Note: the PDK is modified. The flow below ran on ASAP7 with modified .lib files, in which the cells' delays, pin capacitances and power were randomly rescaled. The results are therefore not those of the original ASAP7. The other PDK files (.lef, .gds, wire RC) are unchanged.

**config.mk**
```make
export PLATFORM = asap7
export DESIGN_NAME = ahb_read_fifo_flat
export DESIGN_NICKNAME = d
export VERILOG_FILES = /design/src/rtl/jtag_types_pkg.sv /design/src/rtl/ahb_fifo_write_if.sv /design/src/rtl/fifo_ptr.sv /design/src/rtl/ahb_read_fifo.sv /design/src/flat_wrapper.sv
export SDC_FILE = /design/constraint.sdc
export NUM_CORES = 1
export LEC_CHECK = 0
export BUFFER_PORTS_ARGS = -buffer_cell BUFx2_ASAP7_75t_R
export CORE_UTILIZATION = 45
export CORNER = TC
export CTS_BUF_LIST = BUFx4_ASAP7_75t_R BUFx8_ASAP7_75t_R
export CTS_CLUSTER_DIAMETER = 40
export DETAILED_ROUTE_END_ITERATION = 6
export PLACE_DENSITY = 0.71
export SLEW_MARGIN = 20
export SYNTH_ARGS = -nofsm -noshare
export SYNTH_HDL_FRONTEND = slang
export SYNTH_SLANG_ARGS = --single-unit
export TC_NLDM_LIB_FILES = /design/modified/asap7sc7p5t_AO_RVT_TT_nldm_211120.lib /design/modified/asap7sc7p5t_INVBUF_RVT_TT_nldm_220122.lib /design/modified/asap7sc7p5t_OA_RVT_TT_nldm_211120.lib /design/modified/asap7sc7p5t_SIMPLE_RVT_TT_nldm_211120.lib /design/modified/asap7sc7p5t_SEQ_RVT_TT_nldm_220123.lib
```
**constraint.sdc**
```tcl
# times in ps, capacitances in fF
create_clock -name CLK -period 1190 [get_ports CLK]
set_clock_uncertainty 20 [all_clocks]
set_input_delay 59.5 -clock CLK [delete_from_list [all_inputs] [get_ports CLK]]
set_output_delay 59.5 -clock CLK [all_outputs]
set_load 0.5 [all_outputs]
```
**src/rtl/jtag_types_pkg.sv**
```systemverilog
// Shared types and sizing constants for the JTAG AHB read-out path.
package jtag_types_pkg;

   localparam int AHB_FIFO_DEPTH      = 8;
   localparam int AHB_FIFO_DATA_WIDTH = 8;
   localparam int AHB_FIFO_ADDR_WIDTH = $clog2(AHB_FIFO_DEPTH);

   // Extra MSB is the wrap bit that separates full from empty.
   typedef logic [AHB_FIFO_ADDR_WIDTH:0] fifo_ptr_t;

endpackage

```
**src/rtl/ahb_fifo_write_if.sv**
```systemverilog
// Write-side bundle between the AHB master and the read-data FIFO.
interface ahb_fifo_write_if #(
   parameter int DATA_WIDTH = 8
) ();

   logic [DATA_WIDTH-1:0] wdata;
   logic                  winc;
   logic                  full;

   modport FIFO (input wdata, input winc, output full);
   modport TB   (output wdata, output winc, input full);

endinterface

```
**src/rtl/fifo_ptr.sv**
```systemverilog
// FIFO pointer register: index plus wrap bit, with synchronous clear.
module fifo_ptr #(
   parameter int ADDR_WIDTH = 3
) (
   input  logic                CLK,
   input  logic                RST,
   input  logic                flush,
   input  logic                inc,
   output logic [ADDR_WIDTH:0] ptr
);

   logic [ADDR_WIDTH:0] ptr_r;

   // Pointer update; the index rolls over into the wrap bit naturally.
   always_ff @(posedge CLK) begin
      if (RST) begin
         ptr_r <= {(ADDR_WIDTH+1){1'b0}};
      end else if (flush) begin
         ptr_r <= {(ADDR_WIDTH+1){1'b0}};
      end else if (inc) begin
         ptr_r <= ptr_r + {{ADDR_WIDTH{1'b0}}, 1'b1};
      end else begin
         ptr_r <= ptr_r;
      end
   end

   assign ptr = ptr_r;

endmodule

```
**src/rtl/ahb_read_fifo.sv**
```systemverilog
// First-word-fall-through buffer between the AHB master and the JTAG read-out
// stage, with occupancy and sticky overflow/underflow status.
module ahb_read_fifo
   import jtag_types_pkg::*;
#(
   parameter int DATA_WIDTH = AHB_FIFO_DATA_WIDTH,
   parameter int DEPTH      = AHB_FIFO_DEPTH,
   parameter int ADDR_WIDTH = $clog2(DEPTH)
) (
   input  logic                  CLK,
   input  logic                  RST,
   input  logic                  flush,
   ahb_fifo_write_if.FIFO        wr,
   input  logic                  rinc,
   output logic [DATA_WIDTH-1:0] rdata,
   output logic                  empty,
   output logic [ADDR_WIDTH:0]   count,
   output logic                  overflow,
   output logic                  underflow
);

   logic [DATA_WIDTH-1:0] mem_r [DEPTH];
   logic [ADDR_WIDTH:0]   wptr_s;
   logic [ADDR_WIDTH:0]   rptr_s;
   logic                  empty_s;
   logic                  full_s;
   logic                  wr_accept_s;
   logic                  rd_accept_s;
   logic                  ovf_set_s;
   logic                  unf_set_s;
   logic                  overflow_r;
   logic                  underflow_r;

   assign empty_s = (wptr_s == rptr_s);
   assign full_s  = (wptr_s[ADDR_WIDTH-1:0] == rptr_s[ADDR_WIDTH-1:0]) &&
                    (wptr_s[ADDR_WIDTH] != rptr_s[ADDR_WIDTH]);

   // Accept/reject decisions; a pop on a full FIFO frees the slot for the write.
   always_comb begin
      wr_accept_s = 1'b0;
      rd_accept_s = 1'b0;
      ovf_set_s   = 1'b0;
      unf_set_s   = 1'b0;
      if (!flush) begin
         wr_accept_s = wr.winc && (!full_s || rinc);
         rd_accept_s = rinc && !empty_s;
         ovf_set_s   = wr.winc && full_s && !rinc;
         unf_set_s   = rinc && empty_s;
      end else begin
         wr_accept_s = 1'b0;
         rd_accept_s = 1'b0;
      end
   end

   fifo_ptr #(.ADDR_WIDTH(ADDR_WIDTH)) u_wptr (
      .CLK   (CLK),
      .RST   (RST),
      .flush (flush),
      .inc   (wr_accept_s),
      .ptr   (wptr_s)
   );

   fifo_ptr #(.ADDR_WIDTH(ADDR_WIDTH)) u_rptr (
      .CLK   (CLK),
      .RST   (RST),
      .flush (flush),
      .inc   (rd_accept_s),
      .ptr   (rptr_s)
   );

   // Storage array; intentionally not reset.
   always_ff @(posedge CLK) begin
      if (wr_accept_s && !RST) begin
         mem_r[wptr_s[ADDR_WIDTH-1:0]] <= wr.wdata;
      end
   end

   // Sticky error flags, cleared only by reset or flush.
   always_ff @(posedge CLK) begin
      if (RST) begin
         overflow_r  <= 1'b0;
         underflow_r <= 1'b0;
      end else if (flush) begin
         overflow_r  <= 1'b0;
         underflow_r <= 1'b0;
      end else begin
         overflow_r  <= overflow_r  | ovf_set_s;
         underflow_r <= underflow_r | unf_set_s;
      end
   end

   assign rdata     = mem_r[rptr_s[ADDR_WIDTH-1:0]];
   assign empty     = empty_s;
   assign wr.full   = full_s;
   assign count     = wptr_s - rptr_s;
   assign overflow  = overflow_r;
   assign underflow = underflow_r;

endmodule

```
**src/flat_wrapper.sv**
```systemverilog
// flat-port wrapper written by rule: the top's interface ports become plain ports
module ahb_read_fifo_flat import jtag_types_pkg::*;
#(
   parameter int DATA_WIDTH = AHB_FIFO_DATA_WIDTH,
   parameter int DEPTH      = AHB_FIFO_DEPTH,
   parameter int ADDR_WIDTH = $clog2(DEPTH)
)
  (CLK, RST, flush, rinc, rdata, empty, count, overflow, underflow, wr_wdata, wr_winc, wr_full);
  ahb_fifo_write_if #(.DATA_WIDTH(DATA_WIDTH)) wr_i ();
  input  logic CLK;
  input  logic RST;
  input  logic flush;
  input  logic rinc;
  output logic [DATA_WIDTH-1:0] rdata;
  output logic empty;
  output logic [ADDR_WIDTH:0] count;
  output logic overflow;
  output logic underflow;
  input wire logic [$bits(wr_i.wdata)-1:0] wr_wdata;
  input wire logic [$bits(wr_i.winc)-1:0] wr_winc;
  output wire logic [$bits(wr_i.full)-1:0] wr_full;
  assign wr_i.wdata = wr_wdata;
  assign wr_i.winc = wr_winc;
  assign wr_full = wr_i.full;
  ahb_read_fifo #(.DATA_WIDTH(DATA_WIDTH), .DEPTH(DEPTH), .ADDR_WIDTH(ADDR_WIDTH)) u_core (.CLK(CLK), .RST(RST), .flush(flush), .wr(wr_i), .rinc(rinc), .rdata(rdata), .empty(empty), .count(count), .overflow(overflow), .underflow(underflow));
endmodule
```
**asap7_excerpts/config.mk**
```make
# Some lines of asap7/config.mk
# A value set with ?= is a default, which the design's own settings replace.
export DONT_USE_CELLS          = *x1p*_ASAP7* *xp*_ASAP7*
export DONT_USE_CELLS          += SDF* ICG*
export MIN_ROUTING_LAYER       ?= M2
export MIN_CLK_ROUTING_LAYER   ?= M4
export MAX_ROUTING_LAYER       ?= M7
```
**asap7_excerpts/tech.lef**
```lef
# Some lines of asap7/lef/asap7_tech_1x_201209.lef
LAYER M1
  TYPE ROUTING ;
  DIRECTION VERTICAL ;
  PITCH 0.036 ;
  WIDTH 0.018 ;
END M1
LAYER M2
  TYPE ROUTING ;
  DIRECTION HORIZONTAL ;
  WIDTH 0.018 ;
  PITCH 0.045 0.036 ;
END M2
LAYER M3
  TYPE ROUTING ;
  DIRECTION VERTICAL ;
  PITCH 0.036 ;
  WIDTH 0.018 ;
END M3
LAYER M4
  TYPE ROUTING ;
  DIRECTION HORIZONTAL ;
  PITCH 0.048 ;
  WIDTH 0.024 ;
END M4
LAYER M5
  TYPE ROUTING ;
  DIRECTION VERTICAL ;
  PITCH 0.048 ;
  WIDTH 0.024 ;
END M5
LAYER M6
  TYPE ROUTING ;
  DIRECTION HORIZONTAL ;
  PITCH 0.064 ;
  WIDTH 0.032 ;
END M6
LAYER M7
  TYPE ROUTING ;
  DIRECTION VERTICAL ;
  PITCH 0.064 ;
  WIDTH 0.032 ;
  TYPE ROUTING ;
  DIRECTION VERTICAL ;
END M7
# Some lines of asap7/lef/asap7sc7p5t_28_R_1x_220121a.lef
SITE asap7sc7p5t
  CLASS CORE ;
  SIZE 0.054 BY 0.270 ;
END asap7sc7p5t
```
**asap7_excerpts/setRC.tcl**
```tcl
# Some lines of asap7/setRC.tcl
# kohm/um and fF/um, for estimates until the routed wires are extracted.
set_layer_rc -layer M2 -resistance 4.62311E-02 -capacitance 1.84542E-01
set_layer_rc -layer M3 -resistance 3.63251E-02 -capacitance 1.53955E-01
set_layer_rc -layer M4 -resistance 2.03083E-02 -capacitance 1.89434E-01
set_layer_rc -layer M5 -resistance 1.93005E-02 -capacitance 1.71593E-01
set_layer_rc -layer M6 -resistance 1.18619E-02 -capacitance 1.76146E-01
set_layer_rc -layer M7 -resistance 1.25311E-02 -capacitance 1.47030E-01
set_wire_rc -signal -resistance 3.23151E-02 -capacitance 1.73323E-01
set_wire_rc -clock -resistance 5.13971E-02 -capacitance 1.44549E-01
```
**asap7_excerpts/modified/cells.lib**
```liberty
/* Modified .lib (not the original ASAP7 values) */
/* An excerpt, not the whole library; the values are the modified ones that the flow read. It holds,
   for a selection of cell families, the type with the most total area after synthesis of run 1.
   Some cells of the worst setup path after synthesis of run 1 are included. Some of that path's
   arcs have their delay table, with only the index points near the path's slews and loads. The
   other tables are samples, cut to their first index points. Units and nominal conditions, the same
   in each file, are given once. Other cells, attributes and tables are omitted. */
/* /design/modified/asap7sc7p5t_AO_RVT_TT_nldm_211120.lib (modified) */
library (asap7sc7p5t_AO_RVT_TT_nldm_211120) {
  delay_model : table_lookup;
  capacitive_load_unit (1,ff);
  leakage_power_unit : "1pW";
  time_unit : "1ps";
  voltage_unit : "1V";
  nom_voltage : 0.7;
  lu_table_template (delay_template_7x7_x1) {
    variable_1 : input_net_transition;
    variable_2 : total_output_net_capacitance;
  }
  power_lut_template (power_template_7x7_x1) {
    variable_1 : input_transition_time;
    variable_2 : total_output_net_capacitance;
  }
  cell (AO21x1_ASAP7_75t_R) {
    area : 0.08748;
    leakage_power () {
      value : 128.613;
    }
    pin (Y) {
      direction : output;
      function : "(A1 * A2) + (B)";
      timing () {
        related_pin : "A1";
        timing_sense : positive_unate;
        timing_type : combinational;
        cell_rise (delay_template_7x7_x1) {
          index_1 ("5, 10, 20");
          index_2 ("0.72, 1.44");
          values ( \
            "22.7185, 27.1775", \
            "24.228, 28.6849", \
            "27.0009, 31.4626" \
          );
        }
      }
      internal_power () {
        related_pin : "B";
        when : "(!A1 * !A2)";
        rise_power (power_template_7x7_x1) {
          index_1 ("5, 10, 20");
          index_2 ("0.72, 1.44");
          values ( \
            "0.151608, 0.157689", \
            "0.145368, 0.151106", \
            "0.139254, 0.14409" \
          );
        }
      }
    }
    pin (A1) {
      direction : input;
      capacitance : 0.733953;
    }
    pin (A2) {
      direction : input;
      capacitance : 0.752426;
    }
    pin (B) {
      direction : input;
      capacitance : 0.753373;
    }
  }
}
/* /design/modified/asap7sc7p5t_INVBUF_RVT_TT_nldm_220122.lib (modified) */
library (asap7sc7p5t_INVBUF_RVT_TT_nldm_211120) {
  lu_table_template (delay_template_7x7_x1) {
    variable_1 : input_net_transition;
    variable_2 : total_output_net_capacitance;
  }
  power_lut_template (power_template_7x7_x1) {
    variable_1 : input_transition_time;
    variable_2 : total_output_net_capacitance;
  }
  cell (BUFx2_ASAP7_75t_R) {
    area : 0.0729;
    leakage_power () {
      value : 248.295;
    }
    pin (Y) {
      direction : output;
      function : "A";
      timing () {
        related_pin : "A";
        timing_sense : positive_unate;
        timing_type : combinational;
        cell_fall (delay_template_7x7_x1) {
          index_1 ("10, 20, 40");
          index_2 ("1.44, 2.88, 5.76, 11.52");
          values ( \
            "29.0222, 33.4436, 41.0229, 54.9602", \
            "34.3214, 38.6195, 46.1023, 60.1865", \
            "43.5907, 48.1271, 55.7362, 69.7297" \
          );
        }
      }
    }
    pin (A) {
      direction : input;
      capacitance : 0.496879;
    }
  }
  cell (INVx1_ASAP7_75t_R) {
    area : 0.04374;
    leakage_power () {
      value : 61.9021;
    }
    pin (Y) {
      direction : output;
      function : "!A";
      timing () {
        related_pin : "A";
        timing_sense : negative_unate;
        timing_type : combinational;
        cell_rise (delay_template_7x7_x1) {
          index_1 ("5, 10, 20");
          index_2 ("0.72, 1.44, 2.88");
          values ( \
            "13.2617, 18.8952, 29.905", \
            "16.7028, 22.3025, 33.2408", \
            "22.2589, 29.3157, 40.636" \
          );
        }
      }
      internal_power () {
        related_pin : "A";
        rise_power (power_template_7x7_x1) {
          index_1 ("5, 10, 20");
          index_2 ("0.72, 1.44, 2.88");
          values ( \
            "0.139812, 0.143471, 0.145942", \
            "0.133673, 0.137124, 0.138181", \
            "0.13152, 0.133701, 0.138038" \
          );
        }
      }
    }
    pin (A) {
      direction : input;
      capacitance : 0.818305;
    }
  }
}
/* /design/modified/asap7sc7p5t_OA_RVT_TT_nldm_211120.lib (modified) */
library (asap7sc7p5t_OA_RVT_TT_nldm_211120) {
  lu_table_template (delay_template_7x7_x1) {
    variable_1 : input_net_transition;
    variable_2 : total_output_net_capacitance;
  }
  cell (OA211x2_ASAP7_75t_R) {
    area : 0.11664;
    leakage_power () {
      value : 202.811;
    }
    pin (Y) {
      direction : output;
      function : "(A1 * B * C) + (A2 * B * C)";
    }
    pin (A1) {
      direction : input;
      capacitance : 0.639401;
    }
    pin (A2) {
      direction : input;
      capacitance : 0.677149;
    }
    pin (B) {
      direction : input;
      capacitance : 0.515894;
    }
    pin (C) {
      direction : input;
      capacitance : 0.529835;
    }
  }
  cell (OA21x2_ASAP7_75t_R) {
    area : 0.10206;
    pin (Y) {
      direction : output;
      function : "(A1 * B) + (A2 * B)";
      timing () {
        related_pin : "A2";
        timing_sense : positive_unate;
        timing_type : combinational;
        cell_rise (delay_template_7x7_x1) {
          index_1 ("80, 160, 320");
          index_2 ("1.44, 2.88");
          values ( \
            "76.1695, 83.8567", \
            "95.4065, 103.521", \
            "120.182, 129.236" \
          );
        }
      }
    }
    pin (A1) {
      direction : input;
      capacitance : 0.726636;
    }
    pin (A2) {
      direction : input;
      capacitance : 0.766207;
    }
    pin (B) {
      direction : input;
      capacitance : 0.750177;
    }
  }
}
/* /design/modified/asap7sc7p5t_SIMPLE_RVT_TT_nldm_211120.lib (modified) */
library (asap7sc7p5t_SIMPLE_RVT_TT_nldm_211120) {
  lu_table_template (delay_template_7x7_x1) {
    variable_1 : input_net_transition;
    variable_2 : total_output_net_capacitance;
  }
  cell (AND3x1_ASAP7_75t_R) {
    area : 0.08748;
    leakage_power () {
      value : 137.034;
    }
    pin (Y) {
      direction : output;
      function : "(A * B * C)";
      timing () {
        related_pin : "A";
        timing_sense : positive_unate;
        timing_type : combinational;
        cell_rise (delay_template_7x7_x1) {
          index_1 ("5, 10");
          index_2 ("0.72, 1.44");
          values ( \
            "26.2838, 30.8227", \
            "27.8388, 32.4344" \
          );
        }
      }
    }
    pin (A) {
      direction : input;
      capacitance : 0.62514;
    }
    pin (B) {
      direction : input;
      capacitance : 0.586196;
    }
    pin (C) {
      direction : input;
      capacitance : 0.585427;
    }
  }
  cell (FAx1_ASAP7_75t_R) {
    area : 0.20412;
    leakage_power () {
      value : 220.677;
    }
    pin (CON) {
      direction : output;
      function : "(!A * !B) + (!A * !CI) + (!B * !CI)";
      timing () {
        related_pin : "A";
        timing_sense : negative_unate;
        timing_type : combinational;
        cell_rise (delay_template_7x7_x1) {
          index_1 ("5, 10, 20");
          index_2 ("0.72, 1.44");
          values ( \
            "33.2241, 42.9702", \
            "35.9916, 45.8307", \
            "40.9436, 50.7704" \
          );
        }
      }
    }
    pin (SN) {
      direction : output;
      function : "(A * B * !CI) + (A * !B * CI) + (!A * B * CI) + (!A * !B * !CI)";
    }
    pin (A) {
      direction : input;
      capacitance : 1.88177;
    }
    pin (B) {
      direction : input;
      capacitance : 2.05661;
    }
    pin (CI) {
      direction : input;
      capacitance : 1.53929;
    }
  }
  cell (NAND2x1_ASAP7_75t_R) {
    area : 0.08748;
    leakage_power () {
      value : 116.781;
    }
    pin (Y) {
      direction : output;
      function : "(!A) + (!B)";
      timing () {
        related_pin : "A";
        timing_sense : negative_unate;
        timing_type : combinational;
        cell_rise (delay_template_7x7_x1) {
          index_1 ("5, 10, 20");
          index_2 ("0.72, 1.44, 2.88");
          values ( \
            "14.4242, 18.5444, 26.5807", \
            "16.8086, 21.0641, 29.0735", \
            "21.8935, 26.0688, 34.1775" \
          );
        }
      }
    }
    pin (A) {
      direction : input;
      capacitance : 0.980281;
    }
    pin (B) {
      direction : input;
      capacitance : 0.980428;
    }
  }
  cell (NOR2x1_ASAP7_75t_R) {
    area : 0.08748;
    leakage_power () {
      value : 115.709;
    }
    pin (Y) {
      direction : output;
      function : "(!A * !B)";
      timing () {
        related_pin : "B";
        timing_sense : negative_unate;
        timing_type : combinational;
        cell_rise (delay_template_7x7_x1) {
          index_1 ("10, 20, 40");
          index_2 ("5.76, 11.52, 23.04");
          values ( \
            "53.294, 93.6986, 174.241", \
            "59.2141, 99.4855, 179.795", \
            "71.0051, 111.38, 191.756" \
          );
        }
      }
    }
    pin (A) {
      direction : input;
      capacitance : 0.89121;
    }
    pin (B) {
      direction : input;
      capacitance : 0.90529;
    }
  }
  cell (OR3x1_ASAP7_75t_R) {
    area : 0.08748;
    leakage_power () {
      value : 185.719;
    }
    pin (Y) {
      direction : output;
      function : "(A) + (B) + (C)";
    }
    pin (A) {
      direction : input;
      capacitance : 0.544188;
    }
    pin (B) {
      direction : input;
      capacitance : 0.508817;
    }
    pin (C) {
      direction : input;
      capacitance : 0.50908;
    }
  }
  cell (OR5x1_ASAP7_75t_R) {
    area : 0.11664;
    pin (Y) {
      direction : output;
      function : "(A) + (B) + (C) + (D) + (E)";
      timing () {
        related_pin : "E";
        timing_sense : positive_unate;
        timing_type : combinational;
        cell_fall (delay_template_7x7_x1) {
          index_1 ("20, 40");
          index_2 ("0.72, 1.44, 2.88");
          values ( \
            "89.5674, 97.9407, 111.408", \
            "95.544, 103.943, 117.391" \
          );
        }
      }
    }
    pin (A) {
      direction : input;
      capacitance : 0.475328;
    }
    pin (B) {
      direction : input;
      capacitance : 0.432094;
    }
    pin (C) {
      direction : input;
      capacitance : 0.430566;
    }
    pin (D) {
      direction : input;
      capacitance : 0.431145;
    }
    pin (E) {
      direction : input;
      capacitance : 0.465468;
    }
  }
  cell (XNOR2x2_ASAP7_75t_R) {
    area : 0.16038;
    leakage_power () {
      value : 231.806;
    }
    pin (Y) {
      direction : output;
      function : "(A * B) + (!A * !B)";
      timing () {
        related_pin : "A";
        timing_sense : positive_unate;
        timing_type : combinational;
        when : "B";
        cell_rise (delay_template_7x7_x1) {
          index_1 ("5, 10");
          index_2 ("1.44, 2.88");
          values ( \
            "44.0179, 51.4465", \
            "46.3387, 53.7664" \
          );
        }
      }
    }
    pin (A) {
      direction : input;
      capacitance : 0.894843;
    }
    pin (B) {
      direction : input;
      capacitance : 0.86512;
    }
  }
}
/* /design/modified/asap7sc7p5t_SEQ_RVT_TT_nldm_220123.lib (modified) */
library (asap7sc7p5t_SEQ_RVT_TT_nldm_220123) {
  lu_table_template (delay_template_7x7) {
    variable_1 : input_net_transition;
    variable_2 : total_output_net_capacitance;
  }
  power_lut_template (passive_power_template_7x1) {
    variable_1 : input_transition_time;
  }
  cell (DFFHQNx1_ASAP7_75t_R) {
    area : 0.2916;
    leakage_power () {
      value : 300.955;
    }
    pin (QN) {
      direction : output;
      function : "IQN";
      timing () {
        related_pin : "CLK";
        timing_sense : non_unate;
        timing_type : rising_edge;
        cell_fall (delay_template_7x7) {
          index_1 ("5, 10");
          index_2 ("1.44, 2.88");
          values ( \
            "64.299, 74.86", \
            "66.5055, 77.0675" \
          );
        }
      }
    }
    pin (CLK) {
      direction : input;
      capacitance : 0.427262;
      internal_power () {
        when : "(!D * !QN)";
        fall_power (passive_power_template_7x1) {
          index_1 ("5, 10, 20");
          values ( \
            "0.728773, 0.724414, 0.716923" \
          );
        }
      }
    }
    pin (D) {
      direction : input;
      capacitance : 0.50294;
    }
    ff (IQN,IQNN) {
      clocked_on : "CLK";
      next_state : "!D";
    }
  }
}
```
(results with the modified .lib)
The excerpt's cells in the synthesized netlist of run 1
{"lib_cell": "DFFHQNx1", "count": 77, "total_area_um2": 22.453}
{"lib_cell": "AO21x1", "count": 70, "total_area_um2": 6.124}
{"lib_cell": "INVx1", "count": 82, "total_area_um2": 3.587}
{"lib_cell": "AND3x1", "count": 34, "total_area_um2": 2.974}
{"lib_cell": "OA211x2", "count": 25, "total_area_um2": 2.916}
{"lib_cell": "BUFx2", "count": 38, "total_area_um2": 2.770}
{"lib_cell": "NAND2x1", "count": 29, "total_area_um2": 2.537}
{"lib_cell": "OA21x2", "count": 18, "total_area_um2": 1.837}
{"lib_cell": "OR3x1", "count": 20, "total_area_um2": 1.750}
{"lib_cell": "NOR2x1", "count": 13, "total_area_um2": 1.137}
{"lib_cell": "XNOR2x2", "count": 5, "total_area_um2": 0.802}
{"lib_cell": "FAx1", "count": 2, "total_area_um2": 0.408}
{"lib_cell": "OR5x1", "count": 2, "total_area_um2": 0.233}
{"lib_cell": "types not in the excerpt (17)", "count": 80, "total_area_um2": 9.054}
{"lib_cell": "all cells", "count": 495, "total_area_um2": 58.582}

Slew, load and delay along the worst setup path after synthesis of run 1
OpenSTA, ideal clock, no wires.
{"block": "synth_launch", "path_kind": "register to register", "launch_clk_at_ps": 0.0}
{"lib_cell": "DFFHQNx1", "pins": "CLK->QN", "edge_in_out": "rise->fall", "input_slew_ps": 0.0, "load_fF": 2.38, "cell_delay_ps": 69.0, "t_out_ps": 69.0}
{"lib_cell": "BUFx2", "pins": "A->Y", "edge_in_out": "fall->fall", "input_slew_ps": 40.0, "load_fF": 6.46, "cell_delay_ps": 57.4, "t_out_ps": 126.4}
{"lib_cell": "OR2x2", "pins": "B->Y", "edge_in_out": "fall->fall", "input_slew_ps": 38.1, "load_fF": 1.63, "cell_delay_ps": 61.3, "t_out_ps": 187.8}
{"lib_cell": "OR5x1", "pins": "E->Y", "edge_in_out": "fall->fall", "input_slew_ps": 23.2, "load_fF": 0.50, "cell_delay_ps": 87.9, "t_out_ps": 275.7}
{"lib_cell": "BUFx2", "pins": "A->Y", "edge_in_out": "fall->fall", "input_slew_ps": 26.9, "load_fF": 4.98, "cell_delay_ps": 47.4, "t_out_ps": 323.1}
{"lib_cell": "NOR2x1", "pins": "B->Y", "edge_in_out": "fall->rise", "input_slew_ps": 30.8, "load_fF": 6.12, "cell_delay_ps": 68.1, "t_out_ps": 391.2}
{"lib_cell": "OA21x2", "pins": "A2->Y", "edge_in_out": "rise->rise", "input_slew_ps": 105.2, "load_fF": 0.50, "cell_delay_ps": 77.1, "t_out_ps": 468.3}
{"block": "synth_capture", "arrival_ps": 468.3, "required_ps": 1143.7, "path_slack_ps": 675.4}

(results with the modified .lib)
==> flow_summary.yaml, run 1 <==
detailed_routing:
  antenna_left: 0
  routed-via-count: 4065
  dr.pass1.iters: 4
  viasPerCell: 7.02
  drt_iter0_drc: 128
  wl_per_cell_microns: 2.01
  routed_wl_microns: 1170
  drcViolationCount: 0
final_layout:
  layout.nets: 507
  layout-drive-gt1-share_pct: 24.1
  syn2layout_area_growth_pct: 4.23
  fill_cells: 666
  final_common_cell: "INVx1"
  multiInputGateArea_sq_um: 28.7
  n_antenna_cell: 0
  fin_util_pct: 48.6
  regArea_sq_um: 22.5
  layout_common_cells: "INVx1 (84), DFFHQNx1 (75), AO21x1 (70), AND3x1 (34), NAND2x1 (29)"
pwr:
  p_sw_uw: 34.5
  internal-power_uw: 134
  leakagePower_nw: 75.8
  peakVddDrop_mv: 0.699
  swShare_pct: 20.4
  power_density_nw_per_um2: 2770
  p_clk_share_pct: 25.6
  seq_power_share_pct: 62.3
  p_comb_share_pct: 12.1
worst_setup_path:
  r2r_start: "u_core.u_wptr.ptr[0]"
  cp.arrival_ps: 718
  worst_path_max_delay_cell: "DFFHQNx2"
  required_ps: 1111
  crit_fanout: 41
  cp-start-kind: "flop"
  crit_path_cell_trace: "INVx1, OA211x2, OR3x1, OA21x2, BUFx2"
  cpPeakStageDelay_ps: 173
  endpoint_kind: "output port"
  crit_type: "flop to output port"
synth:
  yosys_warnings: 1
  syn_area_sq_um: 58.6
  synth_cell_types: 30
  ys_seq_area_share_pct: 38.3
  synth_cells: 495
  avgSynthCellArea_sq_um: 0.118
  yosys_register_bits: 77
  synth.net_count: 510
flow_run:
  maxCapViolCount: 0
global_route:
  grt_pass1_vias: 3754
  grt_pass1_wl_microns: 1830
  grt_util_m3_pct: 14.8
  overflow: 0
  busiest_layer: "M2"
  grt_max_degree: 60
  m4_usage_pct: 4.32
  use_m2_pct: 19.1
  gr-usage-all-layers_pct: 8.08
clock_tree:
  clockBufferDepth: 2
  cts_buffers: 9
  cts_max_level: 3
  cts-root-buf: "BUFx4"
  cts.repair.resized: 0
  cts_setup_buffers: 0
  cts_tree: "done"
  clkTransAtPathRegs_ps: 32
  cts_hold_buf: 0
  cts.sinks: 77
  insertion_delay_ps: 93
timing:
  setup_violations: 0
  rsz0062_at_grt: "no"
  relSlewSlack_pct: 24.7
  worstMarginPinSlew_ps: 241
  worst_hold_slack_ps: 8.13
  period_share_pct: 67.0
  finalMaxSlewViolations: 0
  clock.fmax_mhz: 1250
  min_period_ps: 797
  finalHoldViolations: 0
  setup-tns-final_ps: 0
worst_hold_path:
  worstHoldStart: "wr_wdata[0]"
  min_path_type: "input port to flop"
floorplanning:
  die_h_microns: 13.4
  coreArea_sq_um: 126
  die_x_microns: 13.4
  fp.dieArea_sq_um: 180
  initial_core_util_pct: 46.7
  rows: 41
  io-pin-count: 29
status:
  outcome: "finished, final reports clean"
placed_design:
  io_buffers: 28
  dp_hpwl_microns: 811
  place.gp.congestion: 0.546
synthesized netlist by cell type:
cell type   n  area (sq um)
XNOR2x2     5         0.802
AND4x1     27          2.76
OR4x1       6         0.612
INVx3       1        0.0729
BUFx2      38          2.77
BUFx3       2         0.175
OR2x2       1        0.0875
NAND2x2     1         0.146
AND2x2     16          1.40
OR5x1       2         0.233
BUFx6f      3         0.437
AO21x1     70          6.12
NOR2x1     13          1.14
XOR2x2      3         0.481
OA211x2    25          2.92
OAI21x1     1         0.117
AND5x1      4         0.467
AO32x1      8         0.933
NAND3x1     2         0.321
BUFx12f     1         0.262
OA21x2     18          1.84
AND3x1     34          2.97
FAx1        2         0.408
NAND2x1    29          2.54
OA31x2      1         0.219
INVx5       1         0.102
DFFHQNx1   77          22.5
OR3x1      20          1.75
INVx1      82          3.59
AO31x2      2         0.467
layer usage:
layer	routed length (microns)	vias up	share of wire (%)
M7	0	-	0
M6	0	0	0
M5	16	0	1.4
M4	147	20	13
M3	526	254	45
M2	476	2132	41
M1	-	1659	-
path summary, 6_finish.rpt:
path,endpoint,slack (ps),depth (start not counted)
worst max-delay path,rdata[4],393,5
worst min-delay path,u_core.mem_r[4][0],8,3
worst max register to register,u_core.mem_r[5][6],543,6
worst min register to register,u_core.mem_r[4][1],84,2
area by class of cell:
class,instances,share of cell area [%]
multi-input cells,290,47.0
clock buffers,12,2.01
well taps,82,3.92
clock inverters,4,0.334
inverters,84,6.16
repair buffers,30,3.72
flip-flops and latches,77,36.8
kinds of logic (layout without fill, tap and decap cells):
family,Yosys count,after routing,share of synthesized area [%]
DFF,77,77,38.3
AOI/OAI and AO/OA,125,125,21.5
and+or+nand+nor,155,155,24.6
adders and majority gates,2,2,0.697
buffers and inverters,128,130,12.6
xor gates and xnor gates,8,8,2.19
power by group through the flow:
stage	sequential (mW)	clock (mW)	combinational, mW
2_1_floorplan	0.109	0	0.0170
3_3_place_gp	0.109	0	0.0204
3_5_place_dp	0.110	0	0.0204
4_1_cts	0.105	0.0437	0.0205
5_1_grt	0.105	0.0460	0.0215
6_report	0.105	0.0433	0.0205
state kept, by name, indices dropped and copies added (netlist names), named ones only:
| register | cells |
|---|---|
| u_core.mem_r | 64 |
| u_core.underflow | 1 |
| u_core.overflow | 1 |
| u_core.u_rptr.ptr | 4 |
| u_core.u_wptr.ptr | 4 |
critical path, delay by kind of cell, from the launching register on:
family                 cells  cell delay (ps)
AO/OA/AOI/OAI              2              214
AND/OR/NAND/NOR            1               66
flip-flops                 1              173
buffers and inverters      2              164
stage by stage:
stage	setup slack (ps)	std cells	power [mW]	instance area (sq um)
after floorplan	675	495	0.126	58.6
after global placement	521	563	0.130	59.6
after detailed placement	505	563	0.130	59.6
after CTS	399	579	0.169	61.1
after global routing	375	579	0.173	61.1
final	393	579	0.169	61.1
(Power assumes the default switching activity.)
==> run 2: changes to the inputs <==
- ABC_AREA: not set -> 1
- PLACE_DENSITY: 0.71 -> 0.73
- clock period: 1190 -> 690 ps (I/O delays scaled with it)
(results with the modified .lib)
==> run 2 against run 1 <==
  * Critical path depth rose by 4
  * Register-to-register slack worse by 460 ps
  * Final cell count increased by 13%
  * Wire length fell by 0.17%
  * Hold slack gained 1.2 ps
  * Critical path type is now flop to flop
  * Power increased by 76%
  * Synthesized cell count is 8.9% higher
  * Critical endpoint is now u_core.mem_r[6][1]
  * Highest routed layer unchanged
  * Flip-flop and latch count unchanged
  * Sequential power is 73% higher
  * Global-route usage shrank 0.36 points
  * Core utilization rose by 0.98 points
==> flow_summary.yaml, run 2 <==
detailed_routing:
  drt_iter0_drc: 40
  routed_wl_microns: 1160
  dr.pass1.iters: 4
  antenna_left: 0
  drcViolationCount: 0
  wl_per_cell_microns: 1.77
  viasPerCell: 6.16
  routed-via-count: 4048
synth:
  ys_seq_area_share_pct: 35.2
  yosys_warnings: 1
  yosysTopAreaCellShare_pct: 35.2
  avgSynthCellArea_sq_um: 0.118
  synth_most_common_cell: "NAND2x1"
  ys_top_cells_by_area: "DFFHQNx1 (35%), NAND2x1 (22%), AO21x1 (8.0%), INVx1 (4.6%), AND2x2 (4.3%)"
  synthTopCellsByCount: "NAND2x1 (163), DFFHQNx1 (77), INVx1 (67), AO21x1 (58), AND2x2 (31)"
  syn_area_sq_um: 63.8
  yosys_register_bits: 77
  synth_cells: 539
  yosys.area.top_type: "DFFHQNx1"
  synth.net_count: 554
  synth_cell_types: 26
  synth_ff_type: "DFFHQNx1"
  synthArstFlopShare_pct: 0
final_layout:
  syn2layout_area_growth_pct: 6.84
  final_common_cell: "NAND2x1"
  layout_common_cells: "NAND2x1 (163), DFFHQNx1 (76), INVx1 (66), AO21x1 (58), BUFx2 (40)"
  fill_cells: 724
  layout.nets: 582
  largest_reg_flops: 64
  layout-drive-gt1-share_pct: 24.0
  n_antenna_cell: 0
worst_setup_path:
  ff2ff_setup_slack_ps: 81
  cpPeakStageDelay_ps: 132
  required_ps: 745
  crit_type: "flop to flop"
  cp-start-kind: "flop"
  endpoint_kind: "flop"
  crit_path_cell_trace: "INVx4, NAND2x1, NAND2x1, AND4x1, AOI21x1, BUFx3, AND3x1, NAND2x1, NAND2x1"
  crit_fanout: 12
  crit_top_cell: "NAND2x1"
  cp.arrival_ps: 664
  worst_path_max_delay_cell: "DFFHQNx1"
global_route:
  grt_max_degree: 33
  overflow: 0
  gr-usage-all-layers_pct: 7.71
  grt_pass1_wl_microns: 1880
  grt_pass1_vias: 3940
timing:
  period_share_pct: 88.2
  min_period_ps: 609
  finalHoldViolations: 0
  finalMaxSlewViolations: 0
  rsz0062_at_grt: "no"
  setup_violations: 0
  relSlewSlack_pct: 32.9
  setup-tns-final_ps: 0
  worstMarginPinSlew_ps: 215
  clock.fmax_mhz: 1640
pwr:
  leakagePower_nw: 83.5
  power_density_nw_per_um2: 4360
  p_total_uw: 297
  peakVddDrop_mv: 1.69
floorplanning:
  io-pin-count: 29
  initial_core_util_pct: 46.4
  coreArea_sq_um: 137
  fp.dieArea_sq_um: 193
  rows: 43
  die_x_microns: 13.9
  die_h_microns: 13.9
clock_tree:
  cts-root-buf: "BUFx4"
  cts.sinks: 77
  cts_hold_buf: 12
  insertion_delay_ps: 94
  cts_buffers: 9
  cts.repair.resized: 0
  cts_setup_buffers: 0
  cts_max_level: 3
  clkTransAtPathRegs_ps: 34
  cts_tree: "done"
  clockBufferDepth: 2
flow_run:
  maxCapViolCount: 0
placed_design:
  dp_hpwl_microns: 820
  io_buffers: 28
  place.gp.congestion: 0.550
worst_hold_path:
  min_path_type: "input port to flop"
status:
  outcome: "finished, final reports clean"
run 2: cell types whose count changed after synthesis, moves of 16 or more:
cell     delta
AND4x1     -26
AOI21x1    +16
BUFx2      -21
NAND2x1   +134
NOR2x2     +16
OA211x2    -25
OR3x1      -19
run 2: critical path, delay by kind of cell (launching register included):
kind                   cells  cell delay, ps
and+or+nand+nor            6             231
buffers and inverters      2             125
DFF                        1             132
AOI/OAI and AO/OA          1              77
run 2: where the power goes:
| part | total, mW | switching, mW | leakage, nW | internal [mW] |
|---|---|---|---|---|
| registers | 0.182 | 0.00365 | 22.3 | 0.178 |
| clock network | 0.0745 | 0.0409 | 2.76 | 0.0336 |
| logic | 0.0408 | 0.0186 | 58.5 | 0.0221 |
run 2: cell families after synthesis:
| family | synth area share (%) |
|---|---|
| AND/OR/NAND/NOR | 40.1 |
| adder cells (fa/ha/maj) | 0.640 |
| XOR/XNOR | 1.28 |
| AO/OA/AOI/OAI | 12.3 |
| flip-flops | 35.2 |
| buffers and inverters | 10.5 |
run 2: final cells by class:
class	count	area [sq um]	share of cell area (%)
clock buffer	12	1.22	1.80
clock inverter	3	0.160	0.235
inverter	71	3.35	4.92
multi-input combinational	358	34.6	50.8
sequential	77	22.5	33.0
tap	86	2.51	3.68
timing repair buffer	50	3.79	5.56
run 2: final timing paths:
path	depth (start not counted)	startpoint	endpoint
min	4	wr_wdata[0]	u_core.mem_r[7][0]
max reg2reg	9	u_core.u_wptr.ptr[1]	u_core.mem_r[6][1]
min reg2reg	1	u_core.underflow	u_core.underflow
max	9	u_core.u_wptr.ptr[1]	u_core.mem_r[6][1]
run 2: metrics by stage:
step | cells | area, sq um | util [%] | hold slack, ps | worst slack, ps
global route | 657 | 68.1 | 49.6 | 6.01 | 60.5
CTS | 657 | 68.1 | 49.6 | 7.86 | 83.0
floorplan | 539 | 63.8 | - | 45.4 | 204
detailed placement | 630 | 65.9 | 48.0 | 58.4 | 89.2
finish | 657 | 68.1 | 49.6 | 9.31 | 81.1
global placement | 630 | 65.9 | 48.0 | 55.9 | 101
run 2: layer usage:
| layer | global-route usage (%) | routed length, microns | vias to the layer above |
|---|---|---|---|
| M6 | 0 | 0 | 0 |
| M1 | - | - | 1681 |
| M2 | 17.4 | 480 | 2199 |
| M7 | 0 | 0 | - |
| M3 | 15.9 | 583 | 141 |
| M4 | 2.07 | 75 | 27 |
| M5 | 2.10 | 25 | 0 |
